## src/rtl/shift_reg_ctrl_pkg.sv

```systemverilog
// Shared types and helpers for the shift register controller.
//   state_e   : controller states (IDLE, SHIFT, PARITY, DONE)
//   STATE_W   : state encoding width
//   cnt_width : bit width of a counter that must hold values 0..n-1 (minimum 1)
package shift_reg_ctrl_pkg;

    localparam int unsigned STATE_W = 2;

    typedef enum logic [STATE_W-1:0] {
        IDLE   = 2'd0,
        SHIFT  = 2'd1,
        PARITY = 2'd2,
        DONE   = 2'd3
    } state_e;

    function automatic int unsigned cnt_width(input int unsigned n);
        return (n <= 32'd1) ? 32'd1 : 32'($clog2(n));
    endfunction

endpackage

```

## src/rtl/shift_reg_core.sv

```systemverilog
// Shift register datapath: parallel load (priority) or shift right with zero fill.
// Ports:
//   clk, reset : clock, asynchronous active-high reset
//   load       : capture D this edge
//   shift      : shift right one bit this edge (ignored when load is high)
//   D          : parallel input word
//   Q          : register contents
module shift_reg_core #(
    parameter int unsigned WIDTH = 4
) (
    input  logic             clk,
    input  logic             reset,
    input  logic             load,
    input  logic             shift,
    input  logic [WIDTH-1:0] D,
    output logic [WIDTH-1:0] Q
);

    logic [WIDTH-1:0] data_q;

    // Load wins over shift; zero enters at the MSB on shift.
    always_ff @(posedge clk or posedge reset) begin
        if (reset) begin
            data_q <= '0;
        end else if (load) begin
            data_q <= D;
        end else if (shift) begin
            data_q <= {1'b0, data_q[WIDTH-1:1]};
        end
    end

    assign Q = data_q;

endmodule

```

## src/rtl/shift_reg_ctrl.sv

```systemverilog
// Parallel-in, serial-out transfer controller. Accepts a word via
// load_valid/load_ready, shifts it out LSB first at one bit per DIV enabled
// clocks, then pulses done for one cycle.
// Optional feature: define SHIFT_REG_CTRL_PARITY_EN to append an even-parity
// bit (one tick long) after the data bits.
// Ports:
//   clk, reset  : clock, asynchronous active-high reset
//   D           : parallel word, sampled only at the accept edge
//   load_valid  : producer has a word on D
//   load_ready  : controller is idle and can accept
//   shift_en    : global enable for divider, bit counter and register
//   Q           : shift register contents
//   sout        : serial data bit
//   sout_valid  : sout carries a data or parity bit
//   busy        : transfer in progress (SHIFT, PARITY or DONE)
//   done        : one-cycle end-of-transfer pulse
module shift_reg_ctrl
    import shift_reg_ctrl_pkg::*;
#(
    parameter int unsigned WIDTH = 4,
    parameter int unsigned DIV   = 1
) (
    input  logic             clk,
    input  logic             reset,
    input  logic [WIDTH-1:0] D,
    input  logic             load_valid,
    output logic             load_ready,
    input  logic             shift_en,
    output logic [WIDTH-1:0] Q,
    output logic             sout,
    output logic             sout_valid,
    output logic             busy,
    output logic             done
);

    localparam int unsigned BIT_W = cnt_width(WIDTH);
    localparam int unsigned DIV_W = cnt_width(DIV);

    state_e             state_q, state_d;
    logic [BIT_W-1:0]   bit_q, bit_d;
    logic [DIV_W-1:0]   div_q, div_d;
    logic               load_c;
    logic               shift_c;
    logic               div_end_c;
    logic               last_bit_c;

`ifdef SHIFT_REG_CTRL_PARITY_EN
    logic               parity_q;
`endif

    assign div_end_c  = (div_q == DIV_W'(DIV - 1));
    assign last_bit_c = (bit_q == BIT_W'(WIDTH - 1));

    shift_reg_core #(
        .WIDTH (WIDTH)
    ) u_core (
        .clk   (clk),
        .reset (reset),
        .load  (load_c),
        .shift (shift_c),
        .D     (D),
        .Q     (Q)
    );

    // State register plus bit and divider counters.
    always_ff @(posedge clk or posedge reset) begin
        if (reset) begin
            state_q <= IDLE;
            bit_q   <= '0;
            div_q   <= '0;
        end else begin
            state_q <= state_d;
            bit_q   <= bit_d;
            div_q   <= div_d;
        end
    end

`ifdef SHIFT_REG_CTRL_PARITY_EN
    // Even parity of the word, captured together with the load.
    always_ff @(posedge clk or posedge reset) begin
        if (reset) begin
            parity_q <= 1'b0;
        end else if (load_c) begin
            parity_q <= ^D;
        end
    end
`endif

    // Next-state, counter update and datapath control.
    always_comb begin
        state_d = state_q;
        bit_d   = bit_q;
        div_d   = div_q;
        load_c  = 1'b0;
        shift_c = 1'b0;
        case (state_q)
            IDLE: begin
                // Acceptance is independent of shift_en.
                if (load_valid) begin
                    load_c  = 1'b1;
                    bit_d   = '0;
                    div_d   = '0;
                    state_d = SHIFT;
                end
            end
            SHIFT: begin
                if (shift_en) begin
                    if (div_end_c) begin
                        div_d   = '0;
                        shift_c = 1'b1;
                        if (last_bit_c) begin
                            bit_d = '0;
`ifdef SHIFT_REG_CTRL_PARITY_EN
                            state_d = PARITY;
`else
                            state_d = DONE;
`endif
                        end else begin
                            bit_d = bit_q + BIT_W'(1);
                        end
                    end else begin
                        div_d = div_q + DIV_W'(1);
                    end
                end
            end
`ifdef SHIFT_REG_CTRL_PARITY_EN
            PARITY: begin
                if (shift_en) begin
                    if (div_end_c) begin
                        div_d   = '0;
                        state_d = DONE;
                    end else begin
                        div_d = div_q + DIV_W'(1);
                    end
                end
            end
`endif
            DONE: begin
                state_d = IDLE;
            end
            default: begin
                state_d = IDLE;
            end
        endcase
    end

    // Outputs decoded from state and registers only; ready is masked while reset is held.
    always_comb begin
        load_ready = 1'b0;
        sout       = 1'b0;
        sout_valid = 1'b0;
        busy       = 1'b0;
        done       = 1'b0;
        case (state_q)
            IDLE: begin
                load_ready = ~reset;
            end
            SHIFT: begin
                sout       = Q[0];
                sout_valid = 1'b1;
                busy       = 1'b1;
            end
            PARITY: begin
`ifdef SHIFT_REG_CTRL_PARITY_EN
                sout       = parity_q;
`endif
                sout_valid = 1'b1;
                busy       = 1'b1;
            end
            DONE: begin
                busy = 1'b1;
                done = 1'b1;
            end
            default: begin
                load_ready = 1'b0;
            end
        endcase
    end

endmodule
```

## config.mk

```make
export PLATFORM = ihp-sg13g2
export DESIGN_NAME = shift_reg_ctrl
export DESIGN_NICKNAME = d
export VERILOG_FILES = /design/src/rtl/shift_reg_ctrl_pkg.sv /design/src/rtl/shift_reg_core.sv /design/src/rtl/shift_reg_ctrl.sv
export SDC_FILE = /design/constraint.sdc
export NUM_CORES = 1
export LEC_CHECK = 0
export ABC_AREA = 1
export BUFFER_PORTS_ARGS = -buffer_cell sg13g2_buf_2
export CAP_MARGIN = 30
export CORE_AREA = 18 18 81 84
export DETAILED_ROUTE_END_ITERATION = 6
export DIE_AREA = 0 0 99 102
export GPL_ROUTABILITY_DRIVEN = 1
export MAX_ROUTING_LAYER = Metal4
export PLACE_DENSITY = 0.36
export SETUP_SLACK_MARGIN = 0.15
export SKIP_CTS_REPAIR_TIMING = 1
export SYNTH_ARGS = -nofsm -noshare
export SYNTH_HDL_FRONTEND = slang
export SYNTH_SLANG_ARGS = --single-unit
```

## constraint.sdc

```tcl
create_clock -name clk -period 2.5 [get_ports clk]
set_clock_uncertainty 0.2 [all_clocks]
set_input_delay 0.25 -clock clk [delete_from_list [all_inputs] [get_ports clk]]
set_output_delay 0.25 -clock clk [all_outputs]
set_load 0.01 [all_outputs]
```

# After elaboration in Yosys (flattened, before gate mapping)
# Index checks and enable logic that the tools add are counted.
word_totals:
  reg_bits: 9
  latchBits: 0
  ramBits: 0
  romBits: 0
  in_bits: 8
  word_cells: 49
  n_memories: 0
op_classes:
  addsub: 2
  multipliers: 0
  n_div: 0
  n_lt_le_gt_ge: 0
  eq_ne: 8
  shifts: 0
  mux: 26
  bitwise: 1
  reduce_logical: 8
ops:
  columns: ["op", "n"]
  rows:
  - ["2-to-1 mux 2 bit", 8]
  - ["2-to-1 mux 1 bit", 13]
  - ["2-to-1 mux 4 bit", 2]
  - ["inequality test 2 bit, second input constant", 4]
  - ["case mux 2 bit (2 select lines)", 2]
  - ["AND reduction 4 bit", 2]
  - ["== test 2 bit, second input constant", 3]
  - ["nonzero test 2 bit", 2]
  - ["AND reduction 3 bit", 1]
  - ["OR reduction 3 bit", 1]
  - ["adder 2 x 1 -> 2 bit, second input constant", 1]
  - ["== test 2 x 1 -> 1 bit, second input constant", 1]
  - ["zero test 2 bit", 1]
  - ["case mux 1 bit (2 select lines)", 1]
  - ["OR reduction 2 bit", 1]
  - ["adder 1 bit, second input constant", 1]
  - ["NOT 1 bit", 1]

# Depth between registers and ports, before layout
# Gate-level depths: netlist of the first run.
depth:
  ltp_word: 5
  mapped_depth: 6
  mapped_depth_nobuf: 6

# Modules after synthesis
# Synthesis of the first run repeated with hierarchy kept, for this count alone.
unflattened:
  hier_cells: 56
  area_unflattened_um2: 765.7
by_module_without_submodules:
  columns: ["mod", "n_inst", "cells_per_inst", "area_per_inst_um2", "seq_area_each_um2"]
  rows:
  - ["shift_reg_ctrl", 1, 32, 413.7, 196.0]
  - ["shift_reg_core", 1, 24, 352.0, 196.0]

# Worst setup path before layout of the first run
# No wires, ideal clock.
synth_path:
  kind: "reg-to-output"
  startpoint: "register state_q[1]"
  endpoint: "output port load_ready"
  arrival_time_ns: 0.519
  required_ns: 2.050
  slack_ns: 1.531
  path_stages_with_launch: 4
  path_buffers: 0
  path_cell_list: "dfrbpq_1 -> nor2_2 -> inv_1 -> nor2_1"
synth_via:
  elab_chain_cells: 2
synth_rtl:
  columns: ["element", "line_no", "rtl"]
  rows:
  - ["start: declaration", "shift_reg_ctrl.sv:39", "state_e state_q, state_d;"]
  - ["start signal: assignment", "shift_reg_ctrl.sv:72", "state_q <= state_d;"]
  - ["zero test 2 bit", "shift_reg_ctrl.sv:154", "case (state_q)"]
  - ["2-to-1 mux 1 bit", "shift_reg_ctrl.sv:154", null]
  - ["end: declaration", "shift_reg_ctrl.sv:27", "output logic load_ready,"]
# No other way between the ends.

# Worst setup path after layout of the first run
layout_path:
  startpoint: "register state_q[0]"
  endpoint: "output port sout"
layout_via:
  elab_chain_cells: 2
layout_rtl:
  columns: ["element", "line_no", "rtl"]
  rows:
  - ["== test 2 x 1 -> 1 bit", "shift_reg_ctrl.sv:154", null]
  - ["2-to-1 mux 1 bit", "shift_reg_ctrl.sv:154", null]
  - ["end: declaration", "shift_reg_ctrl.sv:30", "output logic sout,"]
# No other way between the ends.

==> results of run 1 <==
[kinds of logic (layout without fill, tap and decap cells)]
| logic type | count (synthesis) | after routing |
|---|---|---|
| and+or+nand+nor | 35 | 35 |
| buffers and inverters | 10 | 29 |
| DFF | 8 | 8 |
| AOI/OAI and AO/OA | 4 | 4 |
| xor gates and xnor gates | 1 | 1 |
[flip-flops by register name, indices dropped and copies added (netlist names)]
signal / count
u_core.Q: 4
state_q: 2
bit_q: 2
[worst paths after layout]
kind | start | cells past startpoint | slack [ns] | endpoint
worst min register to register | bit_q[1] | 2 | 0.10 | state_q[1]
min in group asynchronous | reset | 2 | 0.31 | u_core.Q[3]
worst max-delay path | state_q[0] | 5 | 1.26 | sout
worst min-delay path | D[3] | 3 | 0.07 | u_core.Q[3]
worst max register to register | state_q[1] | 5 | 1.47 | bit_q[1]
max in group asynchronous | reset | 2 | 1.77 | bit_q[1]
[power groups by stage]
| stage | Combinational [mW] | Sequential [mW] | Clock (mW) |
|---|---|---|---|
| after detailed placement | 0.145 | 0.261 | 0 |
| after floorplan | 0.0875 | 0.258 | 0 |
| after global placement | 0.148 | 0.262 | 0 |
| after CTS | 0.147 | 0.258 | 0.0535 |
| after global routing | 0.163 | 0.262 | 0.0597 |
| final | 0.144 | 0.257 | 0.0508 |
[layout make-up]
class | count | area [µm²] | share of cell area (%)
timing repair buffer | 16 | 145 | 15.2
inverter | 10 | 59.9 | 6.25
sequential | 8 | 392 | 40.9
clock buffer | 3 | 27.2 | 2.84
multi-input combinational | 40 | 334 | 34.8
[routing by layer]
layer | vias to the layer above | track usage (%) | part of all wire [%]
Metal1 | 222 | - | -
Metal2 | 158 | 6.06 | 57
Metal3 | 0 | 4.20 | 43
Metal4 | 0 | 0 | 0
Metal5 | - | - | 0
[stage by stage]
step | total power, mW | utilization, %
6_report | 0.452 | 23.9
5_1_grt | 0.484 | 23.9
4_1_cts | 0.459 | 23.9
3_5_place_dp | 0.407 | 23.2
3_3_place_gp | 0.410 | 23.2
2_1_floorplan | 0.346 | -
[worst max-delay path, cell delays in order (launching register included)]
cell and delay (ns):
dfrbpq_1 0.24, inv_1 0.06, nor2_1 0.12, inv_1 0.07, nor2b_1 0.06, buf_2 0.09
[cells in the final DEF (no fill, tap or decap)]
cell      count
nand2_1      21
buf_2        19
inv_1         9
dfrbpq_1      8
nand3_1       5
nand2_2       3
a21oi_1       2
nor2_1        2
o21ai_1       2
nor2_2        1
nand2b_1      1
nor3_1        1
inv_4         1
xor2_1        1
nor2b_1       1
==> impl_metrics.json, run 1 <==
{
  "status": "complete, no violations",
  "cts_max_level": 1,
  "area_growth_pct": 21.9,
  "synth-xor-area-share_pct": 1.85,
  "leakagePower_nw": 189,
  "cts_buffers": 3,
  "slew_headroom_pct": 90.7,
  "gp_congestion": 0.581,
  "antennaDiodeCount": 0,
  "first_iter_violations": 12,
  "dieArea_mm2": 0.0101,
  "clk_latency_ns": 0.15,
  "peakVddDrop_mv": 1.34,
  "portBuffers": 16,
  "synth_simple_gate_area_share_pct": 36.0,
  "p_per_area_mw_per_mm2": 472,
  "power_frac_clock_pct": 11.2,
  "pwr-share-seq_pct": 56.9,
  "syn_inst": 58,
  "synthesis.nets": 66,
  "detail-route-antenna-nets": 0,
  "layout_min_cycle_time_ns": 1.24,
  "clockRootBuffer": "buf_2",
  "fin_cells": 77,
  "crit_arrival_ns": 0.79,
  "grt_usage_pct": 3.48,
  "rsz0062_at_grt": "no",
  "worstSetupPathType": "reg -> out",
  "routed_wl_mm": 1.62,
  "clk_path_buf_depth": 2,
  "grt_max_degree": 9,
  "drt-metal2-wl_um": 914,
  "holdWs_ns": 0.0749,
  "clk_pin_slew_ns": 0.05,
  "avgSynthCellArea_um2": 13.5,
  "post-place-ws_ns": 1.42,
  "yosysTopAreaCell": "dfrbpq_1",
  "num_rows": 17,
  "coreArea_mm2": 0.00401,
  "hp-class": "in -> reg",
  "worst_slack_ns": 1.26,
  "syn-cell-area_um2": 786,
  "end_kind": "output port",
  "pin_count": 17,
  "period_share_pct": 49.7,
  "dr_wl_metal4_um": 0,
  "synth-seq-cells": 8,
  "synth.distinct_cells": 14,
  "wl_per_cell_um": 21.0,
  "yosys_warnings": 1,
  "cts_sinks": 8,
  "power.switching_uw": 133,
  "p_comb_share_pct": 31.9,
  "synth_compound_area_share_pct": 4.62,
  "switching_share_pct": 29.5,
  "gr-total-overflow": 0,
  "worstMarginPinSlew_ns": 0.234,
  "dp.cells": 74,
  "synth.area.mux_share_pct": 0,
  "drv_fanout": 0,
  "clock.fmax_mhz": 804,
  "ys_seq_area_share_pct": 49.9,
  "postPlaceCellArea_um2": 931,
  "vias_per_cell": 4.94,
  "start_kind": "register",
  "maxCapViolCount": 0,
  "fin_area_um2": 958,
  "maxSlewViolCount": 0,
  "grt_pass1_vias": 422,
  "grt_antenna_before_repair": 0,
  "fillCellCount": 308,
  "grt_pass1_wl_mm": 2.64,
  "synth_comb_area_leader": "simple AND/OR/NAND/NOR gates",
  "drive_gt1_share_pct": 31.2,
  "setup_viol": 0,
  "fp.dieH_um": 102,
  "netlist.area_leader.share_pct": 49.9,
  "dr_wl_metal3_um": 702,
  "cts_tree": "built",
  "crit_path_max_fanout": 5,
  "hpwl_mm": 1.30,
  "required_ns": 2.05,
  "vias": 380,
  "drt-pass1-iter-count": 2,
  "finalSetupTns_ns": 0,
  "layout.nets": 87,
  "synth_common_cells": "nand2_1 (21), inv_1 (9), dfrbpq_1 (8)",
  "cell_internal_pwr_uw": 318,
  "synth_area_leaders": "dfrbpq_1 (50%), nand2_1 (19%), inv_1 (6.2%)",
  "ys.flop_type": "dfrbpq_1",
  "taps": 0,
  "final-hold-violation-count": 0,
  "start_util_pct": 19.6,
  "yosysMostFrequentCell": "nand2_1",
  "die_width_um": 99,
  "drc": 0
}
Note: power is estimated with default switching activity, not from simulation.
==> inputs of run 2 (changes only) <==
--- a/config.mk
+++ b/config.mk
@@ -5,7 +5,7 @@
 export SDC_FILE = /design/constraint.sdc
 export NUM_CORES = 1
 export LEC_CHECK = 0
-export ABC_AREA = 1
+export ABC_AREA = 0
 export BUFFER_PORTS_ARGS = -buffer_cell sg13g2_buf_2
 export CAP_MARGIN = 30
 export CORE_AREA = 18 18 81 84
@@ -13,7 +13,7 @@
 export DIE_AREA = 0 0 99 102
 export GPL_ROUTABILITY_DRIVEN = 1
 export MAX_ROUTING_LAYER = Metal4
-export PLACE_DENSITY = 0.36
+export PLACE_DENSITY = 0.39
 export SETUP_SLACK_MARGIN = 0.15
 export SKIP_CTS_REPAIR_TIMING = 1
 export SYNTH_ARGS = -nofsm -noshare
==> constraint.sdc (replaced) <==
create_clock -name clk -period 1 [get_ports clk]
set_clock_uncertainty 0.2 [all_clocks]
set_input_delay 0.1 -clock clk [delete_from_list [all_inputs] [get_ports clk]]
set_output_delay 0.1 -clock clk [all_outputs]
set_load 0.01 [all_outputs]
==> run 2 against run 1 <==
Compared with the run above:
- the flow now finishes with violations (hold timing)
- worst hold slack lost 0.11 ns
- synthesized cell count fell by 6.9%
- power rose to 3.1 times the previous value
- worst setup slack got worse by 1.2 ns
- critical path depth is 2 lower
- flip-flop and latch count did not move
- combinational power rose to 4.0 times the previous value
- design area up 13%
- die area unchanged
- routed wire length up 16%
- largest cell class unchanged
==> impl_metrics.json, run 2 <==
{
  "status": "complete, but fails checks",
  "violations": "hold timing",
  "drive_gt1_share_pct": 39.0,
  "drt-pass1-iter-count": 4,
  "fin_area_mm2": 0.00108,
  "leakagePower_nw": 183,
  "ys.flop_type": "dfrbpq_1",
  "drv_fanout": 0,
  "p_per_area_mw_per_mm2": 1300,
  "slew_headroom_pct": 89.7,
  "largest_register_ffs": 4,
  "pin_count": 17,
  "mostFrequentLayoutCell": "buf_2",
  "yosys_warnings": 1,
  "cts_max_level": 1,
  "syn_inst": 54,
  "clk_latency_ns": 0.16,
  "netlist.area_leader.share_pct": 46.6,
  "avgSynthCellArea_um2": 15.6,
  "setup_viol": 0,
  "r2r-start": "state_q[0]",
  "gr-total-overflow": 0,
  "synthesis.nets": 62,
  "postPlaceCellArea_um2": 969,
  "period_share_pct": 95.4,
  "detail-route-antenna-nets": 0,
  "layout.nets": 92,
  "grt_pass1_wl_mm": 2.95,
  "cts_tree": "built",
  "start_kind": "register",
  "synth_common_cells": "o21ai_1 (9), dfrbpq_1 (8), inv_1 (7)",
  "area_growth_pct": 28.7,
  "coreArea_mm2": 0.00401,
  "clk_path_buf_depth": 2,
  "crit_path_max_fanout": 7,
  "clock.fmax_mhz": 1050,
  "num_rows": 17,
  "yosysMostFrequentCell": "o21ai_1",
  "worst_slack_ns": 0.0463,
  "routed_wl_mm": 1.87,
  "maxSlewViolCount": 0,
  "grt_pass1_vias": 444,
  "rsz0062_at_grt": "yes",
  "gp_congestion": 0.557,
  "crit_arrival_ns": 0.65,
  "clk_pin_slew_ns": 0.05,
  "hp-class": "in -> reg",
  "grt_max_degree": 9,
  "syn-cell-area_um2": 842,
  "ys_seq_area_share_pct": 46.6,
  "first_iter_violations": 20,
  "antennaDiodeCount": 0,
  "start_util_pct": 21.0,
  "synth-seq-cells": 8,
  "holdWs_ns": -0.0359,
  "fp.dieH_um": 102,
  "hold_start": "shift_en",
  "vias": 443,
  "wl_per_cell_um": 22.8,
  "post-place-ws_ns": 0.0697,
  "die_width_um": 99,
  "crit_start": "state_q[0]",
  "maxCapViolCount": 0,
  "required_ns": 0.70,
  "yosysTopAreaCell": "dfrbpq_1",
  "hpwl_mm": 1.46,
  "cts_buffers": 3,
  "layout_min_cycle_time_ns": 0.954,
  "dieArea_mm2": 0.0101,
  "vias_per_cell": 5.40,
  "drc": 0,
  "cts_sinks": 8,
  "synth.distinct_cells": 18,
  "end_kind": "output port",
  "power_mw": 1.41,
  "worstSetupPathType": "reg -> out",
  "worstMarginPinSlew_ns": 0.257,
  "grt_usage_pct": 3.86,
  "taps": 0,
  "final-hold-violation-count": 5,
  "portBuffers": 16,
  "mostFrequentLayoutCells": "buf_2 (22), o21ai_1 (9), buf_1 (8)",
  "clockRootBuffer": "buf_2",
  "grt_antenna_before_repair": 0,
  "peakVddDrop_mv": 5.06,
  "synth_area_leaders": "dfrbpq_1 (47%), o21ai_1 (9.7%), buf_8 (5.6%)"
}
[run 2: cell types whose count changed in the layout (fill, tap and decap cells not counted), sizes merged]
cell,delta
nand2,-21
buf,+12
o21ai,+7
a22oi,+4
nand3,-4
inv,-3
nand3b,+3
nor2,+2
nor2b,+2
a21o,+1
and2,+1
and4,+1
[run 2: final timing paths]
check | slack, ns | cells after the start | end
worst min-delay path | -0.04 | 2 | state_q[1]
worst max-delay path | 0.05 | 3 | sout_valid
min in group asynchronous | 0.18 | 2 | state_q[1]
max in group asynchronous | 0.40 | 2 | u_core.Q[2]
worst min register to register | 0.11 | 1 | state_q[1]
worst max register to register | 0.07 | 5 | u_core.Q[3]
[run 2: through the flow]
step	setup TNS, ns	std cells	util, %
2_1_floorplan	0	54	-
3_3_place_gp	0	73	24.2
3_5_place_dp	0	73	24.2
4_1_cts	-0.138	76	24.8
5_1_grt	-0.0348	82	27.0
6_report	0	82	27.0
[run 2: final cells by class]
type | count | area, µm²
Sequential cell | 8 | 396
Inverter | 7 | 41.7
Clock buffer | 3 | 27.2
Multi-Input combinational cell | 36 | 365
Fill cell | 303 | 2930
Timing Repair Buffer | 28 | 254
[run 2: where the power goes]
part           internal, mW  switching, mW
combinational         0.311          0.269
sequential            0.625         0.0765
clock                0.0594         0.0726
total                 0.995          0.418
[run 2: critical path: stages (launching register included)]
cell	delay, ns
dfrbpq_2	0.22
buf_1	0.08
xor2_1	0.10
buf_2	0.10
[run 2: kinds of logic (layout without fill, tap and decap cells)]
kind of cell,count (synthesis),after routing,synth area share (%)
AO/OA/AOI/OAI,16,16,18.5
XOR/XNOR,1,1,1.72
buffers and inverters,10,38,11.9
flip-flops,8,8,46.6
AND/OR/NAND/NOR,19,19,21.3
[run 2: metal layers]
metal | share of wire, % | routed length, µm | GRT usage, % | up-vias
Metal5 | 0 | 0 | - | -
Metal2 | 47 | 873 | 6.35 | 194
Metal4 | 1.0 | 19 | 0 | 0
Metal1 | - | - | - | 243
Metal3 | 52 | 980 | 4.94 | 6
==> inputs of run 3 (changes only) <==
--- a/config.mk
+++ b/config.mk
@@ -8,12 +8,14 @@
 export ABC_AREA = 0
 export BUFFER_PORTS_ARGS = -buffer_cell sg13g2_buf_2
 export CAP_MARGIN = 30
+export CELL_PAD_IN_SITES_DETAIL_PLACEMENT = 2
+export CELL_PAD_IN_SITES_GLOBAL_PLACEMENT = 2
 export CORE_AREA = 18 18 81 84
 export DETAILED_ROUTE_END_ITERATION = 6
 export DIE_AREA = 0 0 99 102
 export GPL_ROUTABILITY_DRIVEN = 1
 export MAX_ROUTING_LAYER = Metal4
-export PLACE_DENSITY = 0.39
+export PLACE_DENSITY_LB_ADDON = 0.1
 export SETUP_SLACK_MARGIN = 0.15
 export SKIP_CTS_REPAIR_TIMING = 1
 export SYNTH_ARGS = -nofsm -noshare
==> constraint.sdc (replaced) <==
create_clock -name clk -period 1.15 [get_ports clk]
set_clock_uncertainty 0.2 [all_clocks]
set_input_delay 0.115 -clock clk [delete_from_list [all_inputs] [get_ports clk]]
set_output_delay 0.115 -clock clk [all_outputs]
set_load 0.01 [all_outputs]
==> run 3 against run 2 <==
Compared with the run above:
- the flow now finishes without violations
- sequential share of layout area down 0.36 points
- first-iteration DRC count down 15%
- global-route usage up 0.23 points
- worst setup slack better by 0.12 ns
- combinational power down 12%
- final cell count up 1.2%
- critical path depth unchanged
- clock power down 13%
- via count up 0.68%
- clock-buffer cell count unchanged
- largest power group unchanged
- highest routed layer unchanged
==> impl_metrics.json, run 3 (synthesis gave the netlist of run 2 again) <==
{
  "critPathBufInv": 2,
  "vias_per_cell": 5.37,
  "coreArea_mm2": 0.00401,
  "drt-pass1-iter-count": 4,
  "taps": 0,
  "peakVddDrop_mv": 5.10,
  "wl_per_cell_um": 25.3,
  "detail-route-antenna-nets": 0,
  "layout_min_cycle_time_ns": 0.986,
  "mostFrequentLayoutCell": "buf_2",
  "power_mw": 1.24,
  "drc": 0,
  "postPlaceCellArea_um2": 954,
  "area_growth_pct": 30.0,
  "rsz0062_at_grt": "yes",
  "antennaDiodeCount": 0,
  "final_util_pct": 27.3,
  "worstSetupPathType": "reg -> out",
  "slowest_delay_ns": 0.24,
  "cpMaxStageDelayCell": "dfrbpq_2",
  "start_util_pct": 21.0,
  "num_rows": 17,
  "grt_antenna_before_repair": 0,
  "fin_area_mm2": 0.00109,
  "portBuffers": 16,
  "dieArea_mm2": 0.0101,
  "crit_chain": "buf_8, xor2_1, buf_2",
  "grt_pass1_wl_mm": 3.04,
  "hpwl_mm": 1.59,
  "required_ns": 0.83,
  "gr-total-overflow": 0,
  "period_share_pct": 85.7,
  "finalSetupTns_ns": 0,
  "pin_count": 17,
  "routed_wl_mm": 2.10,
  "first_iter_violations": 17,
  "cts_sinks": 8,
  "final-hold-violation-count": 0,
  "clk_pin_slew_ns": 0.05,
  "leakagePower_nw": 183,
  "vias": 446,
  "status": "complete, no violations",
  "fp.dieH_um": 102,
  "die_width_um": 99,
  "start_kind": "register",
  "grt_pass1_vias": 440,
  "grt_usage_pct": 4.09,
  "grt_max_degree": 9,
  "crit_arrival_ns": 0.67,
  "maxCapViolCount": 0,
  "layout.nets": 93,
  "post-place-ws_ns": 0.177,
  "drive_gt1_share_pct": 37.3,
  "cts_tree": "built",
  "cts_buffers": 3,
  "hp-class": "in -> reg",
  "clockRootBuffer": "buf_2",
  "worst_slack_ns": 0.164,
  "p_per_area_mw_per_mm2": 1130,
  "clk_path_buf_depth": 2,
  "gp_congestion": 0.533,
  "slew_headroom_pct": 90.1,
  "cts_max_level": 1,
  "mostFrequentLayoutCells": "buf_2 (22), o21ai_1 (9), buf_1 (9)",
  "crit_path_max_fanout": 5,
  "crit_family": "flip-flops",
  "end_kind": "output port",
  "drv_fanout": 0,
  "maxSlewViolCount": 0,
  "worstMarginPinSlew_ns": 0.249,
  "setup_viol": 0,
  "clock.fmax_mhz": 1010,
  "clk_latency_ns": 0.16,
  "largest_register_ffs": 4
}
run 3: area by class of cell:
type                       count  area, µm²
fill                         300       2920
sequential                     8        396
multi-input combinational     36        365
timing repair buffer          29        261
inverter                       7       45.4
clock buffer                   3       27.2
run 3: worst reg2reg max path, stage delays in order (launching register included):
cell and delay, ns:
dfrbpq_2 0.21, buf_2 0.09, nand2b_2 0.13, a21o_1 0.15, a22oi_1 0.08
run 3: metrics by stage:
stage               hold slack, ns  cells
detailed placement           0.110     71
global route                0.0154     83
floorplan                   0.0578     54
global placement             0.105     71
CTS                       -0.00451     74
finish                     0.00397     83
run 3: report_power, final:
| part | switching, mW | internal, mW |
|---|---|---|
| sequential | 0.0688 | 0.543 |
| clock | 0.0635 | 0.0517 |
| combinational | 0.239 | 0.270 |
run 3: per-layer routing:
metal   track usage, %  part of all wire (%)  routed length (µm)
Metal2            8.37                    62                1300
Metal3            3.94                    38                 794
Metal4               0                  0.52                  11
Metal5               -                     0                   0
run 3: final timing paths:
| kind | depth (start not counted) | endpoint | slack, ns | startpoint |
|---|---|---|---|---|
| max | 3 | sout_valid | 0.16 | state_q[1] |
| min | 3 | u_core.Q[1] | 0.004 | D[1] |
| max reg2reg | 4 | u_core.Q[1] | 0.18 | state_q[0] |
| min reg2reg | 1 | state_q[1] | 0.12 | state_q[0] |
| max in group asynchronous | 2 | u_core.Q[1] | 0.55 | reset |
| min in group asynchronous | 2 | state_q[0] | 0.18 | reset |
